**src/rtl/mem_port_arbiter.sv**
```systemverilog
// Arbiter and sequencer for the shared single-port memory: grants one of fetch,
// load/store or external requesters, issues one memory cycle, waits out read latency, pulses done.
module mem_port_arbiter #(
  parameter int AW       = 32,
  parameter int RD_LAT   = 2,
  parameter int MAX_WAIT = 8
) (
  input  logic          clk,
  input  logic          rstn,
  input  logic          if_req,
  input  logic [AW-1:0] if_addr,
  output logic          if_done,
  output logic [31:0]   if_rdata,
  input  logic          d_req,
  input  logic          d_we,
  input  logic [AW-1:0] d_addr,
  input  logic [1:0]    d_size,
  input  logic [31:0]   d_wdata,
  output logic          d_done,
  output logic          d_err,
  output logic [31:0]   d_rdata,
  input  logic          ext_req,
  input  logic          ext_we,
  input  logic [AW-1:0] ext_addr,
  input  logic [31:0]   ext_wdata,
  output logic          ext_done,
  output logic [31:0]   ext_rdata,
  output logic          mem_en,
  output logic          mem_we,
  output logic [AW-3:0] mem_addr,
  output logic [3:0]    mem_be,
  output logic [31:0]   mem_wdata,
  input  logic [31:0]   mem_rdata,
  output logic [1:0]    dbg_state
);

  typedef enum logic [1:0] {IDLE = 2'd0, ISSUE = 2'd1, WAIT = 2'd2, DONE = 2'd3} state_t;
  localparam logic [1:0] OWN_IF = 2'd0, OWN_D = 2'd1, OWN_EXT = 2'd2;

  state_t        state, next_state;
  logic [1:0]    owner, win;
  logic          l_we;
  logic [AW-1:0] l_addr;
  logic [1:0]    l_size;
  logic [31:0]   l_wdata;
  logic [3:0]    cnt;
  logic [31:0]   rdata_q;
  logic [7:0]    age;
  logic          any_req, ext_due, misalign;
  logic [1:0]    offset;
  logic [3:0]    be_base;

  assign any_req = if_req | d_req | ext_req;
  assign ext_due = ext_req && (age == 8'(MAX_WAIT));

  // A starved external requester overrides the fixed d > if > ext order.
  always_comb begin
    win = OWN_EXT;
    if (ext_due)     win = OWN_EXT;
    else if (d_req)  win = OWN_D;
    else if (if_req) win = OWN_IF;
  end

  // Byte accesses can never be misaligned; size 10 behaves as a word.
  assign misalign = (owner == OWN_D) &&
                    (((l_size == 2'b01) && l_addr[0]) ||
                     (l_size[1] && (l_addr[1:0] != 2'b00)));

  always_ff @(posedge clk or negedge rstn) begin
    if (!rstn) state <= IDLE;
    else       state <= next_state;
  end

  always_comb begin
    next_state = state;
    case (state)
      IDLE:  if (any_req) next_state = ISSUE;
      ISSUE: next_state = (misalign || l_we) ? DONE : WAIT;
      WAIT:  if (cnt == 4'd1) next_state = DONE;
      DONE:  next_state = IDLE;
      default: next_state = IDLE;
    endcase
  end

  always_ff @(posedge clk or negedge rstn) begin
    if (!rstn) begin
      owner   <= OWN_IF;
      l_we    <= 1'b0;
      l_addr  <= '0;
      l_size  <= 2'b00;
      l_wdata <= '0;
      cnt     <= '0;
      rdata_q <= '0;
    end else begin
      case (state)
        IDLE: if (any_req) begin
          owner <= win;
          case (win)
            OWN_D: begin
              l_we <= d_we; l_addr <= d_addr; l_size <= d_size; l_wdata <= d_wdata;
            end
            OWN_EXT: begin
              l_we <= ext_we; l_addr <= ext_addr; l_size <= 2'b11; l_wdata <= ext_wdata;
            end
            default: begin
              l_we <= 1'b0; l_addr <= if_addr; l_size <= 2'b11; l_wdata <= '0;
            end
          endcase
        end
        ISSUE: cnt <= 4'(RD_LAT);
        WAIT: begin
          cnt <= cnt - 4'd1;
          if (cnt == 4'd1) rdata_q <= mem_rdata;
        end
        default: ;
      endcase
    end
  end

  // Age holds while ext owns the port and restarts whenever ext drops or wins.
  always_ff @(posedge clk or negedge rstn) begin
    if (!rstn)                                          age <= '0;
    else if (!ext_req)                                  age <= '0;
    else if (state == IDLE && any_req && win == OWN_EXT) age <= '0;
    else if (state != IDLE && owner == OWN_EXT)         age <= age;
    else if (age < 8'(MAX_WAIT))                        age <= age + 8'd1;
  end

  assign offset  = (owner == OWN_D) ? l_addr[1:0] : 2'b00;
  assign be_base = (l_size == 2'b00) ? 4'b0001 : (l_size == 2'b01) ? 4'b0011 : 4'b1111;

  always_comb begin
    mem_en    = 1'b0;
    mem_we    = 1'b0;
    mem_addr  = '0;
    mem_be    = 4'b0000;
    mem_wdata = '0;
    if_done   = 1'b0;
    d_done    = 1'b0;
    ext_done  = 1'b0;
    d_err     = 1'b0;
    if_rdata  = '0;
    d_rdata   = '0;
    ext_rdata = '0;
    if (state == ISSUE && !misalign) begin
      mem_en    = 1'b1;
      mem_we    = l_we;
      mem_addr  = l_addr[AW-1:2];
      mem_be    = be_base << offset;
      mem_wdata = l_wdata << {offset, 3'b000};
    end
    if (state == DONE) begin
      if_done  = (owner == OWN_IF);
      d_done   = (owner == OWN_D);
      ext_done = (owner == OWN_EXT);
      d_err    = d_done && misalign;
      if (if_done)                        if_rdata  = rdata_q;
      if (d_done && !l_we && !misalign)   d_rdata   = rdata_q;
      if (ext_done && !l_we)              ext_rdata = rdata_q;
    end
  end

  assign dbg_state = state;

endmodule
```
**config.mk**
```make
export PLATFORM = asap7
export DESIGN_NAME = mem_port_arbiter
export DESIGN_NICKNAME = d
export VERILOG_FILES = /design/src/rtl/mem_port_arbiter.sv
export SDC_FILE = /design/constraint.sdc
export NUM_CORES = 1
export LEC_CHECK = 0
export BUFFER_PORTS_ARGS = -buffer_cell BUFx2_ASAP7_75t_R
export CAP_MARGIN = 20
export CELL_PAD_IN_SITES_DETAIL_PLACEMENT = 0
export CELL_PAD_IN_SITES_GLOBAL_PLACEMENT = 1
export CORE_AREA = 1.2 1.2 22.8 14.4
export CORNER = TC
export CTS_CLUSTER_DIAMETER = 50
export DETAILED_ROUTE_END_ITERATION = 10
export DIE_AREA = 0 0 24 15.6
export PLACE_DENSITY = 0.91
export SYNTH_ARGS = -nofsm -noshare
export SYNTH_HDL_FRONTEND = slang
export SYNTH_SLANG_ARGS = --single-unit
```
**constraint.sdc**
```tcl
# times in ps, capacitances in fF
create_clock -name clk -period 840 [get_ports clk]
set_input_delay 126 -clock clk [delete_from_list [all_inputs] [get_ports clk]]
set_output_delay 126 -clock clk [all_outputs]
set_load 3 [all_outputs]
```
==> reports/results.ini <==
[status]
status=completed

[floorplanning]
start_util=0.407
die_w_um=24
dieArea_um2=374
rows=48
core_um2=279
io_pins=371
chipHeight_um=15.6

[sta]
finalHoldViolations=0
skew_ps=5.76
slew_headroom=0.164
rsz0062_at_grt=no
worst_slew_pin_slew_ps=268
finalCritPeriodShare=0.714
max_freq_mhz=1670
slew_viol_final=0
finalSetupTns_ps=0
period_needed_ps=599
finalSetupViolations=0

[job]
maxCapViolCount=0

[drt]
routed_via_density=7.29
drc_errors=0
drt_iter0_markers=301
wl_mm=3.57
routed_wire_length_per_instance_um=2.51
ant_nets=0
num_vias=10400
dr.pass1.iters=4

[layout]
postLayoutCoreUtil=0.541
final_cells=1423
area_growth_pct=33.0
diodes=0
drive_above_1_share=0.400
nets=1517

[logic_synthesis]
ys_seq_area_frac=0.384
syn_inst=880
avgSynthCellArea_um2=0.129
synth_area_um2=114
ys_types=34
ys_warn_count=1
ys_seq_elements=115

[setup_path]
crit_type=flop to output port
cp_common_cell=INVx2
max_stage_delay_ps=82
arrival_ps=473
startpoint_type=flop
critPathRequiredTime_ps=714
crit_chain=INVx2, OA211x2, OR3x1, BUFx3, INVx2, AND4x1, BUFx2
endpoint_kind=output port
path_max_fanout=32
slowest_stage=DFFASRHQNx1

[min_path]
hold_class=primary input to async pin

[clock_network]
worstSkewPairLatency_ps=78
clockBufferDepth=2
cts_made_buffers=17
clk_pin_slew_ps=11
post-cts-setup-buffers=0
cts_resized=0
cts_tree=done
cts.sink_count=115
postCtsHoldBufs=0
cts-root-buf=BUFx8
htreeDepth=4

[placed_design]
dp_hpwl_mm=2.68
dp.cells=1391
gp_congestion=0.565
port_buffers=370

[global_routing]
grt_pass1_vias=9160
gr-total-overflow=0
grt_usage=0.111
grt_max_degree=101
grt_pass1_wl_mm=5.30

[pwr]
pwr_density_cell_mw_per_mm2=7540
leakage_nw=118
pwr-share-seq=0.281
combPwrFrac=0.499
netSwitchingFraction=0.413
p_sw_mw=0.470
ir_drop_v=0.00383
p_int_mw=0.669
pwr-share-clk=0.219

cell type report:
cell class	count	area [µm²]
flip-flops and latches	115	43.6
fillers	1533	128
multi-input cells	618	60.7
repair buffers	383	28.8
inverters	66	2.93
tie cells	115	5.03
clock buffers	28	7.06
clock inverters	2	0.146
well taps	96	2.80
final timing paths:
path	startpoint	endpoint	slack, ps	cells after the start
setup / recovery	owner[0]	mem_wdata[14]	241	7
hold / removal	rstn	rdata_q[4]	39	1
setup reg to reg	dbg_state[0]	l_wdata[23]	397	7
hold reg to reg	age[5]	age[5]	59	1
max in group asynchronous	rstn	l_wdata[30]	655	3
min in group clk	age[5]	age[5]	59	1
flip-flops by register name, summed over array words and instances, names as in the netlist:
name,flops
owner,2
l_we,1
rdata_q,32
l_wdata,32
age,8
cnt,4
l_addr,32
dbg_state,2
l_size,2
logic make-up after synthesis:
| logic type | after synthesis | synth area share |
|---|---|---|
| and+or+nand+nor | 358 | 0.283 |
| AOI/OAI and AO/OA | 253 | 0.242 |
| buffers and inverters | 146 | 0.0814 |
| DFF | 115 | 0.384 |
| xor gates and xnor gates | 7 | 0.00989 |
| other | 1 | 0.000385 |
power groups by stage:
stage          logic [mW]  clock network (mW)  registers, mW
5_1_grt             0.593               0.258          0.326
6_report            0.569               0.250          0.320
4_1_cts             0.564               0.251          0.321
3_3_place_gp        0.559                   0          0.322
3_5_place_dp        0.562                   0          0.323
2_1_floorplan       0.474                   0          0.311
layout by cell type (no fill, tap or decap), types with 6 or more instances in the layout:
| cell | netlist | routed |
|---|---|---|
| AND2x2 | 16 | 16 |
| AND3x1 | 19 | 19 |
| AND4x1 | 11 | 11 |
| AO21x1 | 70 | 70 |
| AO21x2 | 30 | 30 |
| AO32x1 | 54 | 54 |
| AOI22x1 | 15 | 15 |
| BUFx16f | 0 | 17 |
| BUFx2 | 65 | 371 |
| BUFx3 | 10 | 11 |
| BUFx8 | 0 | 9 |
| DFFASRHQNx1 | 115 | 115 |
| INVx1 | 63 | 63 |
| NAND2x1 | 83 | 83 |
| NOR2x1 | 178 | 178 |
| OA211x2 | 25 | 25 |
| OA21x2 | 29 | 29 |
| OAI21x1 | 16 | 16 |
| OAI22x1 | 8 | 8 |
| OR3x1 | 40 | 40 |
| TIEHIx1 | 1 | 115 |
| XNOR2x2 | 6 | 6 |
cell usage after synthesis (all sizes together):
library cell | n | area (µm²)
AND5 | 3 | 0.700
OAI22 | 8 | 1.17
AND2 | 16 | 1.40
AO32 | 54 | 6.30
BUF | 80 | 6.31
XNOR2 | 6 | 0.962
NOR3 | 1 | 0.160
AOI21 | 3 | 0.350
XOR2 | 1 | 0.160
OR3 | 40 | 3.50
NOR2 | 179 | 15.7
OAI21 | 16 | 1.87
TIEHI | 1 | 0.0437
DFFASRHQN | 115 | 43.6
AND4 | 12 | 1.24
OA21 | 29 | 2.96
AND3 | 19 | 1.66
NAND2 | 83 | 7.26
OA22 | 1 | 0.146
OA211 | 25 | 2.92
INV | 66 | 2.93
AOI22 | 15 | 2.19
AOI211 | 2 | 0.350
OR4 | 2 | 0.204
OR2 | 3 | 0.262
AO21 | 100 | 9.19
stage by stage:
stage               total power, mW  area (µm²)  hold slack, ps  setup slack [ps]
floorplan                     0.785         119            56.1               427
global route                   1.18         151            34.5               222
detailed placement            0.885         143            59.0               321
global placement              0.881         143            58.4               329
finish                         1.14         151            38.6               241
CTS                            1.14         150            58.6               240
per-layer routing:
metal / GRT usage / routed length, µm / vias up
M4: 0.0547 / 468 / 263
M7: 0 / 0 / -
M2: 0.260 / 1340 / 5491
M1: - / - / 3768
M3: 0.193 / 1510 / 846
M6: 0 / 0 / 0
M5: 0.0425 / 252 / 2
worst max-delay path: cells and delay by family, from the launching register on:
family                 cells  cell delay [ps]
and+or+nand+nor            2               80
AOI/OAI and AO/OA          1               50
buffers and inverters      4              167
DFF                        1               82
Power figures use the tool's default switching activity.
